**src/rtl/pipe_pkg.sv**
```systemverilog
// Shared pipeline definitions: register-address width, hazard FSM state encoding
// and the all-zero control bundle that pipeline registers load as a bubble.
package pipe_pkg;

  localparam int unsigned REG_W = 3;

  typedef logic [1:0] state_t;

  localparam state_t ST_RUN      = 2'd0;
  localparam state_t ST_MEM_WAIT = 2'd1;
  localparam state_t ST_FAULT    = 2'd2;

  // Control fields carried down the pipeline; a bubble has every bit cleared
  typedef struct packed {
    logic       rwrite;
    logic       mread;
    logic       mwrite;
    logic       branch;
    logic [1:0] alu_op;
  } pipe_ctrl_t;

  localparam pipe_ctrl_t CTRL_BUBBLE = '0;

endpackage

```
**src/rtl/sat_counter.sv**
```systemverilog
// Up-counter that sticks at all-ones, with synchronous active-low clear.
module sat_counter #(
  parameter int unsigned W = 16
) (
  input  logic         clk,
  input  logic         clr_n,
  input  logic         inc,
  output logic [W-1:0] cnt
);

  always_ff @(posedge clk) begin
    if (!clr_n) begin
      cnt <= '0;
    end else if (inc && (cnt != {W{1'b1}})) begin
      cnt <= cnt + W'(1);
    end
  end

endmodule

```
**src/rtl/pipe_hazard_ctrl.sv**
```systemverilog
// Stall/flush controller for the five-stage pipeline: load-use interlock, branch
// flush, memory-wait freeze with timeout, and stall/flush performance counters.
module pipe_hazard_ctrl #(
  parameter int unsigned REG_W        = pipe_pkg::REG_W,
  parameter int unsigned MAX_WAIT     = 15,
  parameter int unsigned WAIT_W       = 4,
  parameter int unsigned CNT_W        = 16,
  parameter bit          R0_HARDWIRED = 1'b1
) (
  input  logic             clk,
  input  logic             rst,
  input  logic [REG_W-1:0] id_rs1,
  input  logic [REG_W-1:0] id_rs2,
  input  logic             id_use_rs1,
  input  logic             id_use_rs2,
  input  logic             idex_mread,
  input  logic             idex_rwrite,
  input  logic [REG_W-1:0] idex_wreg,
  input  logic             ex_branch_taken,
  input  logic             exmem_mread,
  input  logic             exmem_mwrite,
  input  logic             mem_ready,
  output logic             pc_en,
  output logic             ifid_en,
  output logic             ifid_flush,
  output logic             idex_en,
  output logic             idex_flush,
  output logic             exmem_en,
  output logic             memwb_flush,
  output logic             mem_timeout,
  output logic [CNT_W-1:0] stall_cnt,
  output logic [CNT_W-1:0] flush_cnt
);

  import pipe_pkg::*;

  state_t            state_q, state_d;
  logic [WAIT_W-1:0] wait_q, wait_d;
  logic              timeout_q;
  logic              mem_req, mem_wait, load_use, frozen, branch_win;

  // Hazard terms from the current cycle's inputs
  always_comb begin
    mem_req  = exmem_mread | exmem_mwrite;
    mem_wait = mem_req & ~mem_ready;
    load_use = idex_mread & idex_rwrite &
               ((id_use_rs1 & (id_rs1 == idex_wreg)) |
                (id_use_rs2 & (id_rs2 == idex_wreg)));
    if (R0_HARDWIRED && (idex_wreg == '0)) begin
      load_use = 1'b0;
    end
    frozen = (state_q == ST_FAULT) | mem_wait;
  end

  // Priority-ordered enable/flush decision; reset presents a hazard-free pipeline
  always_comb begin
    pc_en       = 1'b1;
    ifid_en     = 1'b1;
    ifid_flush  = 1'b0;
    idex_en     = 1'b1;
    idex_flush  = 1'b0;
    exmem_en    = 1'b1;
    memwb_flush = 1'b0;
    branch_win  = 1'b0;
    if (rst) begin
      if (frozen) begin
        pc_en       = 1'b0;
        ifid_en     = 1'b0;
        idex_en     = 1'b0;
        exmem_en    = 1'b0;
        memwb_flush = 1'b1;
      end else if (ex_branch_taken) begin
        ifid_flush = 1'b1;
        idex_flush = 1'b1;
        branch_win = 1'b1;
      end else if (load_use) begin
        pc_en      = 1'b0;
        ifid_en    = 1'b0;
        idex_flush = 1'b1;
      end
    end
  end

  // Memory-wait FSM next state; FAULT is only left through reset
  always_comb begin
    state_d = state_q;
    wait_d  = wait_q;
    case (state_q)
      ST_RUN: begin
        if (mem_wait) begin
          state_d = ST_MEM_WAIT;
          wait_d  = WAIT_W'(1);
        end
      end
      ST_MEM_WAIT: begin
        if (!mem_wait) begin
          state_d = ST_RUN;
          wait_d  = '0;
        end else if (wait_q == WAIT_W'(MAX_WAIT)) begin
          state_d = ST_FAULT;
        end else begin
          wait_d = wait_q + WAIT_W'(1);
        end
      end
      ST_FAULT: begin
        state_d = ST_FAULT;
      end
      default: begin
        state_d = ST_RUN;
        wait_d  = '0;
      end
    endcase
  end

  always_ff @(posedge clk) begin
    if (!rst) begin
      state_q   <= ST_RUN;
      wait_q    <= '0;
      timeout_q <= 1'b0;
    end else begin
      state_q   <= state_d;
      wait_q    <= wait_d;
      timeout_q <= timeout_q | (state_d == ST_FAULT);
    end
  end

  assign mem_timeout = timeout_q;

  sat_counter #(.W(CNT_W)) u_stall_cnt (
    .clk   (clk),
    .clr_n (rst),
    .inc   (~pc_en),
    .cnt   (stall_cnt)
  );

  sat_counter #(.W(CNT_W)) u_flush_cnt (
    .clk   (clk),
    .clr_n (rst),
    .inc   (branch_win),
    .cnt   (flush_cnt)
  );

endmodule

```
**config.mk**
```make
export PLATFORM = asap7
export DESIGN_NAME = pipe_hazard_ctrl
export DESIGN_NICKNAME = d
export VERILOG_FILES = /design/src/rtl/pipe_pkg.sv /design/src/rtl/sat_counter.sv /design/src/rtl/pipe_hazard_ctrl.sv
export SDC_FILE = /design/constraint.sdc
export NUM_CORES = 1
export LEC_CHECK = 0
export BUFFER_PORTS_ARGS = -buffer_cell BUFx2_ASAP7_75t_R
export CAP_MARGIN = 20
export CORE_UTILIZATION = 49
export CORNER = WC
export DETAILED_ROUTE_END_ITERATION = 12
export PLACE_DENSITY = 0.82
export SYNTH_ARGS = -nofsm -noshare
export SYNTH_HDL_FRONTEND = slang
export SYNTH_SLANG_ARGS = --single-unit
```
**constraint.sdc**
```tcl
# times in ps, capacitances in fF
create_clock -name clk -period 510 [get_ports clk]
set_input_delay 51 -clock clk [delete_from_list [all_inputs] [get_ports clk]]
set_output_delay 51 -clock clk [all_outputs]
set_load 5 [all_outputs]
```
=== Word level (Yosys, flattened, before mapping) ===
Index checks and enable logic that the tools add are counted.

* Bits in registers: 39
* Output and inout port bits: 40

* Bitwise gates (word level): 12
* Reductions and logical operators: 5
* Muxes and demuxes: 24
* Add/sub/neg operators: 3
* Eq/ne operators: 10

{| class="wikitable"
|+ Operators with widths
! cell !! number
|-
| $add 16x1->16 const B || 2
|-
| $ne 16x16->1 const B || 2
|-
| $mux 1 || 16
|-
| $mux 4 || 3
|-
| $pmux 4 s3 || 1
|-
| $eq 3x3->1 || 2
|-
| $mux 2 || 3
|-
| $pmux 2 s3 || 1
|-
| $and 1x1->1 || 5
|-
| $add 4x1->4 const B || 1
|-
| $eq 2x2->1 const B || 2
|-
| $eq 4x4->1 const B || 1
|-
| $or 1x1->1 || 4
|-
| $logic_not 3->1 || 1
|-
| $ne 3x3->1 const B || 1
|-
| $not 1->1 || 3
|-
| $reduce_and 3->1 || 1
|-
| $eq 2x1->1 const B || 1
|-
| $logic_and 1x1->1 || 2
|-
| $logic_not 2->1 || 1
|-
| $ne 2x2->1 const B || 1
|}

=== Longest topological paths before layout ===
Gate-level depths: netlist of the first run.

* Depth after elaboration: 11
* Depth in mapped cells: 9
* Mapped depth without buffers: 7

=== Modules after synthesis ===
Synthesis of the first run repeated with hierarchy kept, for this count alone.

* Cell total of the unflattened synthesis: 260
* Area, all modules: 32.309 um^2

{| class="wikitable"
|+ Modules (own cells, without submodules)
! module !! seq. area each (um^2) !! cells an instance !! area an instance (um^2) !! instances
|-
| sat_counter || 4.666 || 95 || 12.116 || 2
|-
| pipe_hazard_ctrl || 2.041 || 70 || 8.077 || 1
|}

=== Worst setup path after synthesis of the first run ===
Ideal clock, no wire load.

* Path kind: flip-flop to flip-flop
* Start point: reg u_stall_cnt.cnt[1]
* End point: reg u_stall_cnt.cnt[3]
* Slack: -27.6 ps
* Path buffers: 1
* Clock period less this slack: 537.6 ps
* Arrival: 529.7 ps
* Data required time: 502.1 ps
* Cell stages (with the launch flop): 8
* Cell sequence: DFFHQNx1 > OR5x2 > OR3x2 > OR4x2 > OA211x2 > AO21x1 > OA211x2 > BUFx6f

* Word-level cells in the longest chain between the ends: 2
* Elaborated cells between the ends (all ways): 3

{| class="wikitable"
|+ Ends and longest elaborated chain
! what !! RTL line !! text
|-
| from (decl) || sat_counter.sv:8 || <nowiki>output logic [W-1:0] cnt</nowiki>
|-
| from (signal assigned) || sat_counter.sv:15 || <nowiki>cnt <= cnt + W'(1);</nowiki>
|-
| branches (longest 2 deep; another with $add 16x1->16) || n/a ||
|}

Several ways; the timed one is not identified.
A chain may end at the register's enable or synchronous reset.

=== Worst setup path in the final report of the first run ===
* Start point: reg u_stall_cnt.cnt[8]
* End point: reg u_stall_cnt.cnt[1]

* Word-level cells in the longest chain between the ends: 2

{| class="wikitable"
|+ Ends and longest elaborated chain
! what !! RTL line !! text
|-
| $ne 16x16->1 || sat_counter.sv:14 || <nowiki>end else if (inc && (cnt != {W{1'b1}})) begin</nowiki>
|-
| $logic_and 1x1->1 || sat_counter.sv:14 ||
|}

Every way passes these cells.

==> impl_metrics.toml, run 1 <==
[status]
status = "finished, final reports clean"

[worst_setup_path]
critPathCaptureType = "flop"
cp_cell_sequence = "OR4x1, OR4x1, OR4x2, OA211x2, XNOR2x2, AND2x2"
critPathBufInv = 0
critPathKind = "flop to flop"
slowest_delay_ps = 102
critPathLaunchType = "flop"
cp_max_fo = 7
crit_top_cell = "OR4x1"
cp.arrival_ps = 557
cpMaxStageDelayCell = "DFFHQNx1"
critical_path.top_delay_family = "simple AND/OR/NAND/NOR gates"
required_ps = 567

[detailed_routing]
wl_per_cell_um = 1.47
dr_total_vias = 2306
routed_wl_um = 544
drtAntennaViolNets = 0
drc = 0
via_per_inst = 6.25
dr.pass1.iters = 2
drt-initial-drc-count = 46

[global_route]
grt_max_degree = 25
grt_pass1_vias = 2177
overflow = 0
track_usage_pct = 7.05
grt_pass1_wl_um = 918

[finish]
instances_no_fill = 369
multiInputGateArea_um2 = 15.8
seq_area_um2 = 11.4
area_growth_pct = 21.7
nets = 331
drive_gt1_share_pct = 43.1
fillers = 333
diodes = 0

[power]
finalPower_w = 0.000128
p_leak_nw = 500
powerDensity_nw_per_um2 = 3470
ir_drop_mv = 0.992

[timing]
rsz0062_at_grt = "no"
slew_headroom_pct = 61.0
finalClockSkew_ps = 8.82
post-route-period-util_pct = 98.0
finalSetupViolCount = 0
slew_viol_final = 0
min_period_ps = 500
clock.fmax_ghz = 2.00
tightestPinTransition_ps = 125
hold_violations = 0

[synth]
synth_area_leaders = "DFFHQNx1 38%, XNOR2x2 6.4%, INVx1 6.2%, OAI21x1 5.4%, AND3x1 5.2%"
syn_nets = 266
synth.distinct_cells = 30
synthFlopType = "DFFHQNx1"
ys_seq_elements = 39
synth_top_area_share_pct = 37.7
async_reset_ff_share_pct = 0
yosys_warnings = 1
yosysSeqAreaShare_pct = 37.7
synth_top_cell_by_area = "DFFHQNx1"
syn-instance-count = 247
syn_area_per_cell_um2 = 0.122
synth_area_um2 = 30.2

[clock_tree]
h-tree-depth = 2
cts_tree = "done"
cts_buffers = 5
clk_latency_ps = 79
clock_tree.root_cell = "BUFx2"
cts_max_path_buffers = 2
hold_buffers = 0
cts_sinks = 39
cts.clk_slew.worst_paths_ps = 56

[floorplanning]
die_w_um = 9.85
die_area_um2 = 97.0
fp-row-count = 28
boundaryPins = 59
start_util_pct = 51.4
core_um2 = 58.8
die_h_um = 9.85

[placed_design]
place_hpwl_um = 447
place_inst = 360
port_buffers = 58
place_congestion = 0.554

[flow_run]
max_cap_violations = 0

[min_path]
hold_class = "input port to flop"
stage by stage:
| stage | setup WS [ps] | TNS, ps | hold WS [ps] | util [%] | cell area, um^2 |
|---|---|---|---|---|---|
| final | 10.0 | 0 | 51.7 | 62.5 | 36.7 |
| after global routing | 1.58 | 0 | 47.3 | 62.5 | 36.7 |
| after CTS | 3.14 | 0 | 48.5 | 62.2 | 36.6 |
| after detailed placement | 22.6 | 0 | 97.2 | 61.0 | 35.9 |
| after global placement | 28.4 | 0 | 98.1 | 61.0 | 35.9 |
| after floorplan | -26.1 | -49.1 | 80.6 | - | 30.2 |
state kept, by name, indices dropped and copies added, names as in the netlist:
signal           count
u_flush_cnt.cnt     16
mem_timeout          1
state_q              2
wait_q               4
u_stall_cnt.cnt     16
timing repair:
action / CTS / global route
setup endpoints to repair: 0 / 4
setup buffers: 0 / 1
gates resized for setup: 0 / 1
cell type report:
cell class              instances  share of cell area, %
well taps                      56                   4.44
repair buffers                 73                   14.5
flip-flops and latches         39                   31.0
clock buffers                   8                   1.94
multi-input cells             150                   43.1
inverters                      43                   5.12
worst reg2reg max path: cells and delay by family (launching register included):
family	cells	stage delay (ps)
DFF	1	102
AOI/OAI and AO/OA	1	72
and+or+nand+nor	4	259
xor gates and xnor gates	1	45
per-layer routing:
layer	vias up	global-route usage, %	wire length, um
M6	0	0	0
M4	28	3.75	60
M7	-	0	0
M2	1220	15.2	220
M3	105	13.1	243
M5	0	2.47	19
M1	953	-	-
path summary, 6_finish.rpt:
kind	startpoint	end	slack, ps	depth (start not counted)
worst min register to register	mem_timeout$_SDFF_PN0_	mem_timeout$_SDFF_PN0_	97	2
worst max-delay path	u_stall_cnt.cnt[8]$_SDFFE_PN0P_	u_stall_cnt.cnt[1]$_SDFFE_PN0P_	10	6
worst max register to register	u_stall_cnt.cnt[8]$_SDFFE_PN0P_	u_stall_cnt.cnt[1]$_SDFFE_PN0P_	10	6
worst min-delay path	rst	u_flush_cnt.cnt[7]$_SDFFE_PN0P_	52	3
synth_stat cells (2+ instances only):
library cell,count
OA21x2,4
OR2x2,6
NOR2x1,8
BUFx2,13
AO21x1,12
OR5x2,2
AOI21x1,4
DFFHQNx1,39
OA211x2,9
INVx1,43
OAI21x1,14
NAND2x1,9
AND2x2,15
OR4x1,9
AND5x1,2
OR5x1,2
OR3x1,11
AND3x1,18
XNOR2x2,12
OR4x2,2
AND4x1,4
cell usage in the layout (no fill, tap or decap), types with 2 or more instances in the layout:
cell / count
OR2x2: 5
OA211x2: 9
OAI21x1: 14
AOI21x1: 4
DFFHQNx1: 39
AND2x2: 15
OA21x2: 4
OR3x1: 11
OR4x1: 9
AND3x1: 18
NAND2x1: 9
AND4x1: 4
XNOR2x2: 12
BUFx2: 80
AO21x1: 12
AND5x1: 2
INVx1: 43
NOR2x1: 8
OR4x2: 2
OR5x2: 2
OR5x1: 2
power by group:
group / internal (W) / total [W] / switching, W
Clock: 0.0000172 / 0.0000396 / 0.0000223
Sequential: 0.0000715 / 0.0000721 / 0.000000512
Combinational: 0.00000698 / 0.0000159 / 0.00000852
kinds of logic (layout without fill, tap and decap cells):
group,count (synthesis),count (layout),share of synthesized area (%)
compound gates,47,47,17.5
xor+xnor,13,13,6.90
buf+inv,58,124,10.2
flops,39,39,37.7
simple gates,90,90,27.7
No activity file was read; power rests on OpenSTA's default activity.
==> run 2: changes to the inputs <==
Settings changed: PLACE_DENSITY 0.82 to 0.78.
==> impl_metrics.toml, run 2 (synthesis gave the netlist of run 1 again) <==
[flow_run]
max_cap_violations = 0

[global_route]
grt_pass1_vias = 2241
grt_max_degree = 38
use_m2_pct = 15.4
overflow = 0
grt_util_m4_pct = 3.37
use_m3_pct = 13.9
grt_pass1_wl_um = 933
track_usage_pct = 7.19
grt.busiest_layer = "M2"

[timing]
post-route-period-util_pct = 97.0
setup_tns_ps = 0
min_period_ps = 495
slew_headroom_pct = 38.7
hold_violations = 0
finalSetupViolCount = 0
tightestPinTransition_ps = 196
rsz0062_at_grt = "no"
slew_viol_final = 0
finalClockSkew_ps = 9.73
clock.fmax_ghz = 2.02

[clock_tree]
cts_max_path_buffers = 2
cts_tree = "done"
clock_tree.root_cell = "BUFx2"
cts.clk_slew.worst_paths_ps = 62
cts_buffers = 5
cts_sinks = 39
hold_buffers = 0
clk_latency_ps = 81
h-tree-depth = 2

[finish]
diodes = 0
nets = 333
area_growth_pct = 22.4
final_common_cell = "BUFx2"
drive_gt1_share_pct = 43.5
fillers = 347
final_area_um2 = 37.0
largest_registers = "u_flush_cnt.cnt x16, u_stall_cnt.cnt x16, wait_q x4"
final_cell_mix = "77 x BUFx2, 43 x INVx1, 39 x DFFHQNx1"
fin_util_pct = 62.9

[detailed_routing]
via_per_inst = 6.18
dr_total_vias = 2294
routed_wl_um = 546
wl_per_cell_um = 1.47
drt-initial-drc-count = 48
drc = 0
dr.pass1.iters = 2
drtAntennaViolNets = 0

[worst_setup_path]
cp_max_fo = 7
cp.arrival_ps = 553
critPathCaptureType = "flop"
required_ps = 568
critPathKind = "flop to flop"
critPathLaunchType = "flop"
worstRegToRegCells = 6

[min_path]
holdPathStages = 4
hold_class = "input port to flop"

[floorplanning]
start_util_pct = 51.4
die_w_um = 9.85
fp-row-count = 28
die_area_um2 = 97.0
die_h_um = 9.85
core_um2 = 58.8
boundaryPins = 59

[power]
ir_drop_mv = 1.28
powerDensity_nw_per_um2 = 3480
finalPower_w = 0.000129
p_leak_nw = 506

[placed_design]
postPlaceCellArea_um2 = 36.0
port_buffers = 58
place_congestion = 0.554
place_hpwl_um = 442

[status]
status = "finished, final reports clean"
## run 2: cell count changes in the layout (fill, tap and decap cells not counted)
cell / before / now
BUFx2: 80 / 77
BUFx3: 0 / 3
INVx3: 0 / 1
INVx5: 0 / 1
## run 2: cell type report
class	instances	area [um^2]	share of cell area, %
Clock buffer	6	0.569	1.54
Clock inverter	2	0.175	0.473
Inverter	43	1.88	5.09
Multi-Input combinational cell	150	15.8	42.8
Sequential cell	39	11.4	30.8
Tap cell	56	1.63	4.42
Timing Repair Buffer	75	5.51	14.9
## run 2: final timing paths
check / start / to / slack (ps)
worst max-delay path: u_stall_cnt.cnt[8]$_SDFFE_PN0P_ / u_stall_cnt.cnt[1]$_SDFFE_PN0P_ / 15
worst min-delay path: mem_ready / wait_q[0]$_SDFFE_PN0P_ / 58
worst max register to register: u_stall_cnt.cnt[8]$_SDFFE_PN0P_ / u_stall_cnt.cnt[1]$_SDFFE_PN0P_ / 15
worst min register to register: mem_timeout$_SDFF_PN0_ / mem_timeout$_SDFF_PN0_ / 98
## run 2: per-layer routing
metal	routed length, um	vias up
M1	-	957
M3	254	124
M4	53	31
M5	18	0
M7	0	-
M2	219	1182
M6	0	0
## run 2: stage by stage
step	std cells	hold slack (ps)	setup WS (ps)
after detailed placement	362	99.8	24.1
after global placement	362	98.8	27.0
final	371	57.8	15.1
after floorplan	247	80.6	-26.1
after global routing	371	52.9	3.98
after CTS	370	54.8	-3.30
## run 2: repair_timing
action                                  4_1_cts  5_1_grt
resized for setup                             0        4
setup buffers                                 0        1
endpoints found under the setup margin        2        3
pin swaps                                     0        0
## run 2: power breakdown
part | internal [W] | switching, W
Sequential | 0.0000716 | 0.000000522
Combinational | 0.00000704 | 0.00000853
Clock | 0.0000161 | 0.0000244
## run 2: critical path, cell delays in order (launching register included)
cell	delay, ps
DFFHQNx1	97
OR4x1	65
OR4x1	73
OR4x2	92
OA211x2	72
XNOR2x2	45
AND2x2	27
==> run 3: changes to the inputs <==
Settings changed: PLACE_DENSITY 0.78 to 0.77, SYNTH_HIERARCHICAL set to 1, SYNTH_MINIMUM_KEEP_SIZE set to 0.
==> impl_metrics.toml, run 3 <==
[timing]
clock.fmax_ghz = 2.06
rsz0062_at_grt = "no"
hold_violations = 0
min_period_ps = 486
fin_hold_ws_ps = 49.5
slew_viol_final = 0
post-route-period-util_pct = 95.3
finalClockSkew_ps = 7.32
slew_headroom_pct = 66.8
finalSetupViolCount = 0
tightestPinTransition_ps = 106
setup_tns_ps = 0

[clock_tree]
cts_max_path_buffers = 2
cts_buffers = 5
cts_tree = "done"
postCtsSetupRepairBufs = 0
hold_buffers = 0
clock_tree.root_cell = "BUFx2"
h-tree-depth = 2
cts.clk_slew.worst_paths_ps = 48
cts_resized = 0
cts_sinks = 39
clk_latency_ps = 78

[detailed_routing]
highest_layer = "M5"
via_per_inst = 6.41
dr.pass1.iters = 2
dr_total_vias = 2404
m2_length_um = 229
routed_wl_um = 568
drtAntennaViolNets = 0
wl_per_cell_um = 1.51
drc = 0
dr_wl_m4_um = 47
wl_m3_um = 259
drt-initial-drc-count = 42

[power]
finalPower_w = 0.000118
powerDensity_nw_per_um2 = 3100
p_leak_nw = 531
ir_drop_mv = 0.919

[worst_setup_path]
critPathLaunchType = "flop"
required_ps = 568
critPathCaptureType = "flop"
rr_startpoint = "state_q[0]$_SDFF_PN0_"
critPathKind = "flop to flop"
cp.arrival_ps = 544
crit_path_start = "state_q[0]$_SDFF_PN0_"
cp_max_fo = 8

[floorplanning]
start_util_pct = 51.3
fp-row-count = 29
boundaryPins = 59
die_w_um = 10.1
core_um2 = 63.0
die_area_um2 = 102
die_h_um = 10.1

[finish]
area_growth_pct = 18.2
final_common_cell = "BUFx2"
diodes = 0
nets = 337
instances_no_fill = 375
largest_registers = "u_flush_cnt/cnt x16, u_stall_cnt/cnt x16, wait_q x4"
drive_gt1_share_pct = 47.0
final_cell_mix = "68 x BUFx2, 44 x INVx1, 39 x DFFHQNx1"
final_area_um2 = 38.2

[global_route]
grt_max_degree = 22
track_usage_pct = 7.04
grt_pass1_wl_um = 941
overflow = 0
grt_pass1_vias = 2279

[placed_design]
port_buffers = 58
postPlaceCellArea_um2 = 37.8
place_congestion = 0.529
place_hpwl_um = 456
place_inst = 369

[synth]
synth_top_area_share_pct = 35.2
synthFlopType = "DFFHQNx1"
yosysMostFrequentCell = "INVx1"
syn_area_per_cell_um2 = 0.124
async_reset_ff_share_pct = 0
synth_area_um2 = 32.3
synth_top_cell_by_area = "DFFHQNx1"
ys_seq_elements = 39
yosys-top-cells-count = "44 x INVx1, 39 x DFFHQNx1, 24 x XNOR2x2, 22 x AND2x2, 15 x AND3x1"
yosys_warnings = 34
synth_area_leaders = "DFFHQNx1 35%, XNOR2x2 12%, AND2x2 6.0%, INVx1 6.0%, AND3x1 4.1%"
synth.distinct_cells = 27
yosysSeqAreaShare_pct = 35.2
syn-instance-count = 260
syn_nets = 279

[flow_run]
max_cap_violations = 0

[min_path]
min_from = "mem_ready"
hold_class = "input port to flop"

[status]
status = "finished, final reports clean"
-- run 3: final timing paths --
check / to / slack [ps] / cells past startpoint
worst max register to register: u_flush_cnt/cnt[9]$_SDFFE_PN0P_ / 24 / 9
worst min-delay path: state_q[1]$_SDFF_PN0_ / 50 / 4
worst min register to register: mem_timeout$_SDFF_PN0_ / 106 / 2
worst max-delay path: u_flush_cnt/cnt[9]$_SDFFE_PN0P_ / 24 / 9
-- run 3: area by class of cell --
class | instances | area [um^2]
Inverter | 45 | 2.00
Tap cell | 58 | 1.69
Clock buffer | 6 | 0.437
Fill cell | 360 | 24.8
Multi-Input combinational cell | 165 | 18.2
Sequential cell | 39 | 11.4
Timing Repair Buffer | 62 | 4.52
-- run 3: per-stage QoR --
stage / util [%] / setup slack (ps)
floorplan: - / 1.41
global placement: 59.9 / 16.9
detailed placement: 59.9 / 10.1
CTS: 60.6 / 23.2
global route: 60.6 / 7.87
finish: 60.6 / 23.7
-- run 3: worst max-delay path: stages (launching register included) --
cell      delay (ps)
DFFHQNx1          99
INVx3             26
OAI22x1           30
INVx1             28
AND3x4            52
INVx1             15
OR4x2             72
OR4x1             69
XNOR2x2           47
AND2x2            27
-- run 3: power breakdown --
part | switching, W | internal, W
clock | 0.0000209 | 0.00000937
sequential | 0.00000106 | 0.0000716
combinational | 0.00000801 | 0.00000689
total | 0.0000299 | 0.0000879
-- run 3: cells by family (layout without fill, tap and decap cells) --
group | Yosys count | after routing | share of synthesized area, %
buffers and inverters | 56 | 113 | 9.12
AOI/OAI and AO/OA | 32 | 32 | 10.6
and+or+nand+nor | 109 | 109 | 33.1
xor gates and xnor gates | 24 | 24 | 11.9
DFF | 39 | 39 | 35.2
-- run 3: routing by layer --
metal	global-route usage [%]	vias to the layer above
M4	3.16	36
M5	2.75	0
M2	15.3	1271
M1	-	982
M6	0	0
M3	13.3	115
M7	0	-
